**src/rtl/result_frame_tx_pkg.sv**
```systemverilog
// Shared types and constants for the result framer: record layout, frame
// lengths, FSM encoding and the byte-select helper.
package result_frame_tx_pkg;

  localparam logic [7:0] SYNC0_DEF       = 8'hA5;
  localparam logic [7:0] SYNC1_DEF       = 8'h5A;
  localparam int         FRAME_LEN_CHK   = 14;
  localparam int         FRAME_LEN_NOCHK = 13;
  localparam int         RESULT_W        = 88;

  // One scan result as produced by the packet processor (8 + 5*16 bits).
  typedef struct packed {
    logic [7:0]  ct;
    logic [15:0] fsa;
    logic [15:0] lsa;
    logic [15:0] alert;
    logic [15:0] maxa;
    logic [15:0] mina;
  } result_t;

  typedef enum logic [1:0] {
    ST_IDLE = 2'd0,
    ST_SEND = 2'd1,
    ST_DONE = 2'd2
  } state_t;

  // Frame byte at position idx; 16-bit fields go out little-endian.
  function automatic logic [7:0] frame_byte(input result_t r, input logic [3:0] idx,
                                            input logic [7:0] s0, input logic [7:0] s1,
                                            input logic [7:0] chk);
    logic [7:0] b;
    b = 8'h00;
    case (idx)
      4'd0:    b = s0;
      4'd1:    b = s1;
      4'd2:    b = r.ct;
      4'd3:    b = r.fsa[7:0];
      4'd4:    b = r.fsa[15:8];
      4'd5:    b = r.lsa[7:0];
      4'd6:    b = r.lsa[15:8];
      4'd7:    b = r.alert[7:0];
      4'd8:    b = r.alert[15:8];
      4'd9:    b = r.maxa[7:0];
      4'd10:   b = r.maxa[15:8];
      4'd11:   b = r.mina[7:0];
      4'd12:   b = r.mina[15:8];
      4'd13:   b = chk;
      default: b = 8'h00;
    endcase
    return b;
  endfunction

endpackage

```
**src/rtl/result_frame_tx_if.sv**
```systemverilog
// Result input and byte-stream output bundle of the framer.
interface result_frame_tx_if;
  logic        rx_dv;
  logic [7:0]  s_CT;
  logic [15:0] s_FSA;
  logic [15:0] s_LSA;
  logic [15:0] obs_alert;
  logic [15:0] max_dist_angle;
  logic [15:0] min_dist_angle;
  logic        tx_ready;
  logic        tx_valid;
  logic [7:0]  tx_byte;

  // Producer of results / consumer of bytes.
  modport master (
    output rx_dv, s_CT, s_FSA, s_LSA, obs_alert, max_dist_angle, min_dist_angle, tx_ready,
    input  tx_valid, tx_byte
  );

  // The framer itself.
  modport slave (
    input  rx_dv, s_CT, s_FSA, s_LSA, obs_alert, max_dist_angle, min_dist_angle, tx_ready,
    output tx_valid, tx_byte
  );
endinterface

```
**src/rtl/result_frame_tx_result_slot.sv**
```systemverilog
// One result record register with a valid flag; used for snapshot and pending.
module result_slot
  import result_frame_tx_pkg::*;
(
  input  logic    clk,
  input  logic    reset_n,
  input  logic    load_i,
  input  logic    clear_i,
  input  result_t d_i,
  output result_t q_o,
  output logic    valid_o
);

  result_t data_q;
  logic    valid_q;

  // Load wins over clear so a promote-and-refill in one cycle keeps the slot full.
  always_ff @(posedge clk or negedge reset_n) begin
    if (!reset_n) begin
      data_q  <= '0;
      valid_q <= 1'b0;
    end else if (load_i) begin
      data_q  <= d_i;
      valid_q <= 1'b1;
    end else if (clear_i) begin
      data_q  <= '0;
      valid_q <= 1'b0;
    end
  end

  assign q_o     = data_q;
  assign valid_o = valid_q;

endmodule

```
**src/rtl/result_frame_tx.sv**
```systemverilog
// Scan-result framer: snapshots a result on rx_dv, serialises it as a
// sync-prefixed little-endian byte frame with optional checksum, and
// buffers one further result while a frame is in flight.
module result_frame_tx
  import result_frame_tx_pkg::*;
#(
  parameter logic [7:0] SYNC0  = SYNC0_DEF,
  parameter logic [7:0] SYNC1  = SYNC1_DEF,
  parameter bit         CHK_EN = 1'b1
) (
  input  logic                clk,
  input  logic                reset_n,
  result_frame_tx_if.slave    bus,
  output logic                busy,
  output logic                frame_done,
  output logic                overrun
);

  localparam int         FLEN     = CHK_EN ? FRAME_LEN_CHK : FRAME_LEN_NOCHK;
  localparam logic [3:0] LAST_IDX = 4'(FLEN - 1);

  state_t     state_q, state_d;
  logic [3:0] idx_q, idx_d;
  logic [7:0] chk_q, chk_d;
  logic       ovr_q, ovr_d;

  result_t    in_res, snap_q, pend_q, snap_src;
  logic       snap_ld, snap_clr, snap_vld;
  logic       pend_ld, pend_clr, pend_full;
  logic [7:0] byte_c;
  logic       xfer;

  assign in_res = '{ct:    bus.s_CT,      fsa:  bus.s_FSA,          lsa:  bus.s_LSA,
                    alert: bus.obs_alert, maxa: bus.max_dist_angle, mina: bus.min_dist_angle};

  result_slot u_snap (
    .clk(clk), .reset_n(reset_n), .load_i(snap_ld), .clear_i(snap_clr),
    .d_i(snap_src), .q_o(snap_q), .valid_o(snap_vld)
  );

  result_slot u_pend (
    .clk(clk), .reset_n(reset_n), .load_i(pend_ld), .clear_i(pend_clr),
    .d_i(in_res), .q_o(pend_q), .valid_o(pend_full)
  );

  assign byte_c       = frame_byte(snap_q, idx_q, SYNC0, SYNC1, chk_q);
  assign bus.tx_valid = (state_q == ST_SEND) && snap_vld;
  assign bus.tx_byte  = (state_q == ST_SEND) ? byte_c : 8'h00;
  assign xfer         = bus.tx_valid && bus.tx_ready;

  assign busy       = (state_q != ST_IDLE) || pend_full;
  assign frame_done = (state_q == ST_DONE);
  assign overrun    = ovr_q;

  // State, byte index, running checksum and sticky overrun flag.
  always_ff @(posedge clk or negedge reset_n) begin
    if (!reset_n) begin
      state_q <= ST_IDLE;
      idx_q   <= 4'd0;
      chk_q   <= 8'h00;
      ovr_q   <= 1'b0;
    end else begin
      state_q <= state_d;
      idx_q   <= idx_d;
      chk_q   <= chk_d;
      ovr_q   <= ovr_d;
    end
  end

  // Next-state, slot control and checksum accumulation.
  always_comb begin
    state_d  = state_q;
    idx_d    = idx_q;
    chk_d    = chk_q;
    ovr_d    = ovr_q;
    snap_ld  = 1'b0;
    snap_clr = 1'b0;
    snap_src = in_res;
    pend_ld  = 1'b0;
    pend_clr = 1'b0;
    case (state_q)
      ST_IDLE: begin
        if (bus.rx_dv) begin
          snap_ld = 1'b1;
          idx_d   = 4'd0;
          chk_d   = 8'h00;
          state_d = ST_SEND;
        end
      end
      ST_SEND: begin
        if (xfer) begin
          idx_d = idx_q + 4'd1;
          // Only payload bytes count; sync and the checksum byte itself do not.
          if (idx_q >= 4'd2 && idx_q <= 4'd12) chk_d = chk_q + byte_c;
          if (idx_q == LAST_IDX) state_d = ST_DONE;
        end
        if (bus.rx_dv) begin
          if (!pend_full) pend_ld = 1'b1;
          else            ovr_d   = 1'b1;
        end
      end
      ST_DONE: begin
        idx_d = 4'd0;
        chk_d = 8'h00;
        if (pend_full) begin
          // Promote pending; a result arriving now refills the slot in the same edge.
          snap_ld  = 1'b1;
          snap_src = pend_q;
          state_d  = ST_SEND;
          if (bus.rx_dv) pend_ld  = 1'b1;
          else           pend_clr = 1'b1;
        end else if (bus.rx_dv) begin
          // Nothing queued: start the new result directly rather than parking it.
          snap_ld = 1'b1;
          state_d = ST_SEND;
        end else begin
          snap_clr = 1'b1;
          state_d  = ST_IDLE;
        end
      end
      default: state_d = ST_IDLE;
    endcase
  end

endmodule

```
**src/flat_wrapper.sv**
```systemverilog
// flat-port wrapper written by rule: the top's interface ports become plain ports
module result_frame_tx_flat import result_frame_tx_pkg::*;
#(
  parameter logic [7:0] SYNC0  = SYNC0_DEF,
  parameter logic [7:0] SYNC1  = SYNC1_DEF,
  parameter bit         CHK_EN = 1'b1
)
  (clk, reset_n, busy, frame_done, overrun, bus_rx_dv, bus_s_CT, bus_s_FSA, bus_s_LSA, bus_obs_alert, bus_max_dist_angle, bus_min_dist_angle, bus_tx_ready, bus_tx_valid, bus_tx_byte);
  result_frame_tx_if bus_i ();
  input  logic clk;
  input  logic reset_n;
  output logic busy;
  output logic frame_done;
  output logic overrun;
  input wire logic [$bits(bus_i.rx_dv)-1:0] bus_rx_dv;
  input wire logic [$bits(bus_i.s_CT)-1:0] bus_s_CT;
  input wire logic [$bits(bus_i.s_FSA)-1:0] bus_s_FSA;
  input wire logic [$bits(bus_i.s_LSA)-1:0] bus_s_LSA;
  input wire logic [$bits(bus_i.obs_alert)-1:0] bus_obs_alert;
  input wire logic [$bits(bus_i.max_dist_angle)-1:0] bus_max_dist_angle;
  input wire logic [$bits(bus_i.min_dist_angle)-1:0] bus_min_dist_angle;
  input wire logic [$bits(bus_i.tx_ready)-1:0] bus_tx_ready;
  output wire logic [$bits(bus_i.tx_valid)-1:0] bus_tx_valid;
  output wire logic [$bits(bus_i.tx_byte)-1:0] bus_tx_byte;
  assign bus_i.rx_dv = bus_rx_dv;
  assign bus_i.s_CT = bus_s_CT;
  assign bus_i.s_FSA = bus_s_FSA;
  assign bus_i.s_LSA = bus_s_LSA;
  assign bus_i.obs_alert = bus_obs_alert;
  assign bus_i.max_dist_angle = bus_max_dist_angle;
  assign bus_i.min_dist_angle = bus_min_dist_angle;
  assign bus_i.tx_ready = bus_tx_ready;
  assign bus_tx_valid = bus_i.tx_valid;
  assign bus_tx_byte = bus_i.tx_byte;
  result_frame_tx #(.SYNC0(SYNC0), .SYNC1(SYNC1), .CHK_EN(CHK_EN)) u_core (.clk(clk), .reset_n(reset_n), .bus(bus_i), .busy(busy), .frame_done(frame_done), .overrun(overrun));
endmodule
```
**config.mk**
```make
export PLATFORM = asap7
export DESIGN_NAME = result_frame_tx_flat
export DESIGN_NICKNAME = d
export VERILOG_FILES = /design/src/rtl/result_frame_tx_pkg.sv /design/src/rtl/result_frame_tx_if.sv /design/src/rtl/result_frame_tx_result_slot.sv /design/src/rtl/result_frame_tx.sv /design/src/flat_wrapper.sv
export SDC_FILE = /design/constraint.sdc
export NUM_CORES = 1
export LEC_CHECK = 0
export BUFFER_PORTS_ARGS = -buffer_cell BUFx2_ASAP7_75t_R
export CORE_ASPECT_RATIO = 1.25
export CORE_MARGIN = 3
export CORE_UTILIZATION = 55
export CORNER = BC
export DETAILED_ROUTE_END_ITERATION = 7
export GPL_TIMING_DRIVEN = 0
export MAX_ROUTING_LAYER = M5
export PLACE_DENSITY = 0.76
export SLEW_MARGIN = 20
export SYNTH_ARGS = -nofsm -noshare
export SYNTH_HDL_FRONTEND = slang
export SYNTH_HIERARCHICAL = 1
export SYNTH_MINIMUM_KEEP_SIZE = 0
export SYNTH_SLANG_ARGS = --single-unit
```
**constraint.sdc**
```tcl
# times in ps, capacitances in fF
create_clock -name clk -period 640 [get_ports clk]
set_clock_uncertainty 20 [all_clocks]
set_input_delay 32 -clock clk [delete_from_list [all_inputs] [get_ports clk]]
set_output_delay 32 -clock clk [all_outputs]
set_load 2 [all_outputs]
```
==> impl_metrics.ini, run 1 <==
[floorplanning]
io_pins = 104
die_x_um = 21.96
core_area_um2 = 309.7
die_h_um = 25.94
rows = 72
dieArea_um2 = 569.6
initial_core_util = 0.5652

[logic_synthesis]
synth_top_area_share = 0.4180
synth-seq-cells = 193
netlist_instances = 1281
syn_area_um2 = 175.0
synth_ff_type = DFFASRHQNx1
synth_seq_area_share = 0.4180
synth.area.top_cells = DFFASRHQNx1 42%, NOR2x1 9.5%, AO22x2 8.4%
ys_types = 48
yosys.area.top_type = DFFASRHQNx1
async_flop_share = 1.000
syn_area_per_cell_um2 = 0.1366
yosysWarnings = 35

[routing]
antenna_left = 0
wl_per_cell_um = 2.241
wirelength_um = 4737
drt_iter0_markers = 379
route.detailed.drc = 0
vias_per_cell = 6.965
vias = 14730
dr.pass1.iters = 6

[setup_path]
path_cells = INVx2 > BUFx3 > AND3x1 > AO32x1 > AO221x1 > OA31x2 > FAx1 > MAJx2 > AO21x1 > OA211x2 > AO21x1 > XNOR2x2 > AO22x2
crit_end = u_core/chk_q[6]$_DFFE_PN0P_
required_ps = 673
worstSetupPathType = flip-flop to flip-flop
critPathLaunchType = flip-flop
cp_max_fo = 10
critical_path.top_delay_family = compound AO/OA/AOI/OAI gates
critPathArrivalTime_ps = 418
rrSetupSlack_ps = 255
critical_path.max_stage_delay_ps = 60
cp_num_buf_inv = 2
crit_start = u_core/idx_q[3]$_DFFE_PN0P_
r2r-start = u_core/idx_q[3]$_DFFE_PN0P_
reg2reg_to = u_core/chk_q[6]$_DFFE_PN0P_
end_kind = flip-flop
crit_top_cell = AO21x1
worst-path-stages = 13
r2r_cells = 13
cp_slowest_cell = DFFASRHQNx1

[timing]
period_share = 0.6013
rsz0062_at_grt = no
hold_viol = 0
worstMarginPinSlew_ps = 237.8
max_freq_mhz = 2599
finalCriticalPeriod_ps = 384.8
tns_ps = 0
slew_viol_final = 0
relSlewSlack = 0.2568
setup_violations = 0

[global_routing]
track_usage = 0.1274
grt_pass1_wl_um = 7182
grt_max_degree = 72
grt_pass1_vias = 13340
grt-ovfl-total = 0

[min_path]
hold_class = primary input to async pin

[layout]
drive_above_1_share = 0.4497
syn_to_final_growth_pct = 30.22
final_cell_mix = 535 x BUFx2, 196 x INVx1, 193 x DFFASRHQNx1, 193 x TIEHIx1, 190 x NOR2x1
multiInputGateArea_um2 = 83.62
final-seq-area_um2 = 73.16
num_antenna_cells = 0
fin_nets = 2051
final_common_cell = BUFx2
stdcell_count = 2114
fin_area_um2 = 227.9
fillers = 1593

[clocking]
h-tree-depth = 4
cts_tree = done
cts.repair.resized = 0
clockBufferDepth = 2
cts_sinks = 193
clk_pin_slew_ps = 14
insertion_delay_ps = 68
cts_buffers = 17
root_buffer = BUFx4
holdBufCountCts = 351
cts_setup_buffers = 0

[pwr]
power_density_nw_per_um2 = 12320
irDropWorstVdd_uv = 7388
power_uw = 2808
cellLeakagePower_uw = 0.1130

[place]
globalplace.congestion = 0.6771
post_dp_cell_area_um2 = 196.0
portBuffers = 103
dpl.cell_count = 1721
place_hpwl_um = 3224

[run]
max_cap_viol_count = 0

[outcome]
status = finished clean
## worst min-delay path by stage
| stage | startpoint | end | depth (start not counted) |
|---|---|---|---|
| floorplan | reset_n | u_core/chk_q[0]$_DFFE_PN0P_ | 0 |
| global placement | u_core/chk_q[1]$_DFFE_PN0P_ | u_core/chk_q[1]$_DFFE_PN0P_ | 1 |
| detailed placement | u_core/chk_q[1]$_DFFE_PN0P_ | u_core/chk_q[1]$_DFFE_PN0P_ | 1 |
| CTS | bus_rx_dv | u_core/overrun$_DFFE_PN0P_ | 3 |
| global route | bus_min_dist_angle[12] | u_core/u_pend/q_o[12]$_DFFE_PN0P_ | 6 |
| finish | reset_n | u_core/u_pend/q_o[76]$_DFFE_PN0P_ | 6 |
## worst reg2reg max path, stage by stage (launching register included)
cell and delay (ps):
DFFASRHQNx1 60, INVx2 19, BUFx3 23, AND3x1 26, AO32x1 20, AO221x1 24, OA31x2 27, FAx1 25
MAJx2 30, AO21x1 19, OA211x2 25, AO21x1 16, XNOR2x2 20, AO22x2 15
## per-stage QoR
stage	hold WS (ps)	setup WS [ps]	util
2_1_floorplan	-4.904	282.2	-
3_3_place_gp	22.92	265.3	0.6298
5_1_grt	1.563	248.9	0.7359
6_report	4.196	255.2	0.7359
4_1_cts	-24.71	261.5	0.7333
3_5_place_dp	22.52	263.1	0.6331
## power breakdown
part	switching (uW)	internal, uW	total, uW
registers	172	752	924
logic	722	792	1510
clock network	177	193	370
total	1070	1740	2810
## synthesized netlist by cell type, types with 2 or more instances
master and n:
AND2x2 121, AND2x4 3, AND3x1 27, AND3x2 2
AND4x1 7, AO211x2 3, AO21x1 115, AO221x1 10
AO22x1 82, AO22x2 101, AO32x1 16, AO33x2 4
AOI211x1 4, AOI21x1 4, AOI221x1 4, AOI22x1 3
BUFx2 69, BUFx3 6, BUFx6f 22, DFFASRHQNx1 193
INVx1 196, INVx2 4, MAJx2 5, NAND2x1 10
NOR2x1 190, NOR2x2 4, NOR3x1 3, OA211x2 8
OA21x2 12, OAI21x1 6, OR2x2 8, OR3x1 11
OR4x1 8, TIEHIx1 3, XNOR2x2 3, XOR2x2 2
## area by class of cell
cell class	instances	share of cell area
inverter	202	0.03934
tap	144	0.01842
tie	193	0.03704
multi-input combinational	784	0.3669
sequential	193	0.3210
clock buffer	22	0.01849
clock inverter	9	0.005502
timing repair buffer	468	0.1532
buffer	99	0.04011
## cells by family after synthesis
group	count (synthesis)	synth area share
AND/OR/NAND/NOR	396	0.2033
AO/OA/AOI/OAI	377	0.2649
buffers and inverters	301	0.1035
flip-flops	193	0.4180
adder cells (fa/ha/maj)	6	0.004915
XOR/XNOR	5	0.004582
other	3	0.0007498
## state kept, by name (all words and copies together), names as in the netlist
| signal | cells |
|---|---|
| u_core/u_snap/valid_o | 1 |
| u_core/idx_q | 4 |
| u_core/state_q | 2 |
| u_core/u_snap/q_o | 88 |
| u_core/overrun | 1 |
| u_core/u_pend/valid_o | 1 |
| u_core/chk_q | 8 |
| u_core/u_pend/q_o | 88 |
## layer usage
| metal | vias to the layer above | track usage | routed length [um] | share of wire |
|---|---|---|---|---|
| M1 | 5445 | - | - | - |
| M2 | 8067 | 0.2104 | 1603 | 0.34 |
| M3 | 1079 | 0.2039 | 2375 | 0.50 |
| M4 | 134 | 0.02953 | 553 | 0.12 |
| M5 | 0 | 0.03141 | 204 | 0.043 |
| M6 | 0 | - | 0 | 0 |
| M7 | - | - | 0 | 0 |
No activity file was read; power rests on OpenSTA's default activity.
==> run 2: changes to the inputs <==
clock period = 376 ps   (was 640 ps; I/O delays follow)
==> run 2 against run 1 <==
Critical path depth unchanged. Critical path type unchanged. Flip-flop and latch count unchanged. Count of clock-buffer cells in the layout unchanged. Design area up 3.4%. Sequential power up 70%. Global-route usage up 0.19 points. Worst hold slack better by 1.6 ps. Wire length up 6.5%. Largest power group unchanged. Die area unchanged. Final cell count up 4.5%. Combinational power up 74%.
==> impl_metrics.ini, run 2 (synthesized netlist as in run 1, its figures left out) <==
[outcome]
status = finished clean

[floorplanning]
die_h_um = 25.94
io_pins = 104
dieArea_um2 = 569.6
die_x_um = 21.96
rows = 72
core_area_um2 = 309.7
initial_core_util = 0.5652

[timing]
finalCriticalPeriod_ps = 370.2
relSlewSlack = 0.5294
period_share = 0.9847
worstMarginPinSlew_ps = 150.6
slew_viol_final = 0
hold_viol = 0
max_freq_mhz = 2701
setup_violations = 0
finalWorstSetupSlack_ps = 5.761
rsz0062_at_grt = no

[place]
post_dp_cell_area_um2 = 196.0
pre_cts_ws_ps = -0.8743
globalplace.congestion = 0.6771
portBuffers = 103
place_hpwl_um = 3224

[setup_path]
cp_num_buf_inv = 2
critPathLaunchType = flip-flop
critical_path.top_delay_family = adder cells
worstSetupPathType = flip-flop to flip-flop
cp_slowest_cell = DFFASRHQNx1
end_kind = flip-flop
crit_top_cell = MAJx2
critPathArrivalTime_ps = 401
cp_max_fo = 10
required_ps = 407
critical_path.max_stage_delay_ps = 49
path_cells = BUFx6f > BUFx6f > AND2x2 > AO32x1 > OR4x1 > OR2x2 > FAx1 > MAJx2 > MAJx2 > MAJx2 > OA211x2 > AO211x2 > AO22x2

[pwr]
pwr-share-comb = 0.543
switching_power_uw = 1846
power_density_nw_per_um2 = 20490
switching_share = 0.3825
clkPwrFrac = 0.131
p_int_uw = 2981
cellLeakagePower_uw = 0.1180
irDropWorstVdd_uv = 12490
power_frac_seq = 0.326
power_uw = 4827

[clocking]
insertion_delay_ps = 68
clk_pin_slew_ps = 17
cts_tree = done
h-tree-depth = 4
cts_sinks = 193
root_buffer = BUFx4
clockBufferDepth = 2
cts_buffers = 17

[routing]
vias = 15500
dr.pass1.iters = 4
antenna_left = 0
drt_iter0_markers = 403
wirelength_um = 5047
route.detailed.drc = 0
wl_per_cell_um = 2.284
vias_per_cell = 7.015

[global_routing]
grt_pass1_vias = 13470
grt_max_degree = 72
grt-ovfl-total = 0
track_usage = 0.1293
grt_pass1_wl_um = 7266

[layout]
syn_to_final_growth_pct = 34.61
final_cell_mix = 628 x BUFx2, 196 x INVx1, 193 x DFFASRHQNx1, 193 x TIEHIx1, 190 x NOR2x1
drive_above_1_share = 0.4758
fin_area_um2 = 235.6
final_common_cell = BUFx2
final_util = 0.7607
fillers = 1513
fin_nets = 2147
num_antenna_cells = 0

[run]
max_cap_viol_count = 0

[min_path]
hold_class = primary input to flip-flop
==> run 2: cell type report <==
cell class	count	area, um2	share of cell area
multi-input combinational	784	83.73	0.3554
timing repair buffer	564	42.47	0.1803
sequential	193	73.16	0.3106
tie	193	8.442	0.03583
clock buffer	22	4.214	0.01789
buffer	99	9.142	0.03880
tap	144	4.199	0.01782
clock inverter	9	1.254	0.005322
inverter	202	8.967	0.03806
==> run 2: routing by layer <==
| metal | routed length [um] | share of wire | GRT usage | vias up |
|---|---|---|---|---|
| M1 | - | - | - | 5637 |
| M2 | 1611 | 0.32 | 0.2130 | 8468 |
| M3 | 2596 | 0.51 | 0.2059 | 1252 |
| M4 | 619 | 0.12 | 0.02661 | 147 |
| M5 | 219 | 0.043 | 0.03721 | 0 |
| M6 | 0 | 0 | - | 0 |
| M7 | 0 | 0 | - | - |
==> run 2: power groups by stage <==
stage                     Clock (uW)  Sequential (uW)  Combinational (uW)
after floorplan                    0             1550                1960
after global placement             0             1580                2250
after detailed placement           0             1580                2280
after CTS                        630             1570                2540
after global routing             653             1590                2720
final                            632             1570                2620
==> run 2: final timing paths <==
| path | start | to | slack, ps | depth (start not counted) |
|---|---|---|---|---|
| min reg2reg | u_core/chk_q[1]$_DFFE_PN0P_ | u_core/chk_q[1]$_DFFE_PN0P_ | 24 | 1 |
| max reg2reg | u_core/idx_q[3]$_DFFE_PN0P_ | u_core/chk_q[6]$_DFFE_PN0P_ | 6 | 13 |
| min in group asynchronous | reset_n | u_core/u_pend/q_o[78]$_DFFE_PN0P_ | 7 | 7 |
| min | bus_s_CT[7] | u_core/u_pend/q_o[87]$_DFFE_PN0P_ | 6 | 7 |
| max | u_core/idx_q[3]$_DFFE_PN0P_ | u_core/chk_q[6]$_DFFE_PN0P_ | 6 | 13 |
| max in group asynchronous | reset_n | u_core/u_pend/q_o[22]$_DFFE_PN0P_ | 225 | 9 |
==> run 2: stage by stage <==
stage,TNS [ps],std cells,hold slack (ps)
3_3_place_gp,0,1718,14.88
6_report,0,2210,5.790
3_5_place_dp,-0.8743,1721,14.47
2_1_floorplan,0,1471,-18.10
4_1_cts,0,2104,-39.46
5_1_grt,0,2210,3.347
==> run 2: repair_timing <==
| item | in CTS | in global routing |
|---|---|---|
| hold buffers | 351 | 104 |
| pin swaps | 0 | 2 |
| resized for setup | 0 | 2 |
| setup endpoints to repair | 1 | 1 |
| endpoints found under the hold margin | 376 | 103 |
| setup buffers | 1 | 0 |
==> run 2: worst register-to-register path, stage by stage (launching register included) <==
cell and delay, ps:
DFFASRHQNx1 49, BUFx6f 19, BUFx6f 17, AND2x2 26
AO32x1 31, OR4x1 30, OR2x2 24, FAx1 27
MAJx2 25, MAJx2 20, MAJx2 18, OA211x2 19
AO211x2 17, AO22x2 16
==> run 3: changes to the inputs <==
ABC_AREA = 1   (was not set)
==> run 3 against run 2 <==
Critical endpoint is now u_core/u_pend/q_o[84]$_DFFE_PN0P_. Total power down 6.6%. Final cell count grew 9.6%. Synthesized cell count increased by 10%.
==> impl_metrics.ini, run 3 <==
[clocking]
cts.repair.resized = 0
clockBufferDepth = 2
root_buffer = BUFx4
cts_tree = done
h-tree-depth = 4
clk_pin_slew_ps = 14
cts_sinks = 193
cts_buffers = 17
insertion_delay_ps = 67

[logic_synthesis]
synth_common_cells = 256 x NAND2x1, 245 x INVx1, 203 x OAI21x1
synth_fa_ha_area_frac = 0.001115
synth_most_common_cell = NAND2x1
synth.area.top_cells = DFFASRHQNx1 40%, OAI21x1 13%, NAND2x1 12%
syn_area_um2 = 183.0
synth_ff_type = DFFASRHQNx1
netlist_instances = 1409
synth-seq-cells = 193
yosysWarnings = 35
synth_simple_gate_area_frac = 0.3000
syn_area_per_cell_um2 = 0.1299
async_flop_share = 1.000
synth_seq_area_share = 0.3998
ys_types = 39
synth_top_area_share = 0.3998
synth-compound-area-share = 0.1945
synth_comb_area_leader = simple AND/OR/NAND/NOR gates
yosys.area.top_type = DFFASRHQNx1
synth-xor-area-share = 0.001753

[setup_path]
cp_max_fo = 10
required_ps = 406
cp_num_buf_inv = 6
worstSetupPathType = flip-flop to flip-flop
reg2reg_to = u_core/u_pend/q_o[84]$_DFFE_PN0P_
r2r_cells = 10
critical_path.top_delay_family = buffers and inverters
critical_path.max_stage_delay_ps = 51
critPathLaunchType = flip-flop
path_cells = INVx1 > NOR2x1 > BUFx2 > AND3x1 > INVx1 > NAND2x2 > BUFx6f > BUFx4f > OAI21x1 > BUFx2
end_kind = flip-flop
rrSetupSlack_ps = 26
r2r-start = u_core/state_q[0]$_DFFE_PN0P_
cp_slowest_cell = NOR2x1
critPathArrivalTime_ps = 380

[timing]
period_share = 0.9313
setup_violations = 0
hold_viol = 0
slew_viol_final = 0
worstMarginPinSlew_ps = 226.9
rsz0062_at_grt = no
tns_ps = 0
relSlewSlack = 0.2911
finalCriticalPeriod_ps = 350.2
max_freq_mhz = 2856

[min_path]
hold-path-endpoint = u_core/u_snap/q_o[10]$_DFFE_PN0P_
holdPathStages = 7
hp-start = bus_min_dist_angle[10]
hold_class = primary input to flip-flop

[place]
place_hpwl_um = 3353
globalplace.congestion = 0.6746
portBuffers = 103

[layout]
syn_to_final_growth_pct = 35.94
num_antenna_cells = 0
fin_nets = 2355
fillers = 1499
final_cell_mix = 698 x BUFx2, 256 x NAND2x1, 245 x INVx1, 203 x OAI21x1
drive_above_1_share = 0.3556
final_common_cell = BUFx2

[global_routing]
grt_pass1_wl_um = 7172
grt_pass1_vias = 13680
grt-ovfl-total = 0
track_usage = 0.1210
grt_max_degree = 73

[routing]
vias = 15700
vias_per_cell = 6.479
wl_per_cell_um = 2.064
route.detailed.drc = 0
dr.pass1.iters = 5
antenna_left = 0
wirelength_um = 5001
drt_iter0_markers = 327

[floorplanning]
die_h_um = 26.39
die_x_um = 22.31
initial_core_util = 0.5635
io_pins = 104
core_area_um2 = 324.8
rows = 74
dieArea_um2 = 588.9

[outcome]
status = finished clean

[pwr]
power_uw = 4507
power_density_nw_per_um2 = 18120
irDropWorstVdd_uv = 8989
cellLeakagePower_uw = 0.1301

[run]
max_cap_viol_count = 0
## run 3: tightest hold or removal path: stages
cell     delay [ps]
BUFx2            10
BUFx2            12
BUFx2            12
BUFx2            13
AO21x1           15
NAND2x1          10
OAI21x1           6
## run 3: final cells by class
class / count / area, um2 / share of cell area
Buffer: 82 / 7.377 / 0.02966
Clock buffer: 18 / 3.601 / 0.01448
Clock inverter: 14 / 2.056 / 0.008264
Inverter: 254 / 11.31 / 0.04548
Multi-Input combinational cell: 877 / 91.01 / 0.3658
Sequential cell: 193 / 73.16 / 0.2941
Tap cell: 148 / 4.316 / 0.01735
Tie cell: 193 / 8.442 / 0.03394
Timing Repair Buffer: 644 / 47.49 / 0.1909
## run 3: how the worst max path moves through the flow
stage / start / endpoint / slack, ps / depth (start not counted)
floorplan: u_core/idx_q[2]$_DFFE_PN0P_ / u_core/chk_q[6]$_DFFE_PN0P_ / 62 / 15
global placement: u_core/idx_q[2]$_DFFE_PN0P_ / u_core/chk_q[6]$_DFFE_PN0P_ / 38 / 16
detailed placement: u_core/idx_q[2]$_DFFE_PN0P_ / u_core/chk_q[6]$_DFFE_PN0P_ / 35 / 16
CTS: u_core/idx_q[2]$_DFFE_PN0P_ / bus_tx_byte[1] / 31 / 11
global route: u_core/idx_q[2]$_DFFE_PN0P_ / u_core/chk_q[6]$_DFFE_PN0P_ / 18 / 16
finish: u_core/state_q[0]$_DFFE_PN0P_ / u_core/u_pend/q_o[84]$_DFFE_PN0P_ / 26 / 10
## run 3: cell families (layout without fill, tap and decap cells)
kind of cell	after synthesis	in the layout
simple gates	545	545
buf+inv	336	1012
compound gates	329	329
flops	193	193
other cells	3	193
xor+xnor	2	2
fa+ha+maj	1	1
## run 3: power breakdown
part           internal [uW]  switching (uW)
clock network            299             329
logic                    938            1330
registers               1290             321
## run 3: what timing repair did
item / CTS / global route
hold buffers: 378 / 161
setup buffers: 0 / 0
endpoints found under the hold margin: 379 / 166
## run 3: through the flow
stage	util	std cells	area, um2	worst slack [ps]	hold slack (ps)
detailed placement	0.6276	1852	203.8	35.18	13.35
global route	0.7660	2423	248.8	18.38	1.470
finish	0.7660	2423	248.8	25.83	2.776
global placement	0.6255	1850	203.1	38.36	13.11
floorplan	-	1599	191.3	62.30	-18.10
CTS	0.7299	2262	237.0	30.66	-40.81
## run 3: layer usage
metal  share of wire  vias up  track usage  wire length [um]
M1                 -     5947            -                 -
M6                 0        0            -                 0
M4              0.11      107      0.02547               545
M5             0.033        0      0.02354               163
M2              0.32     8538       0.1987              1610
M7                 0        -            -                 0
M3              0.54     1106       0.2012              2681
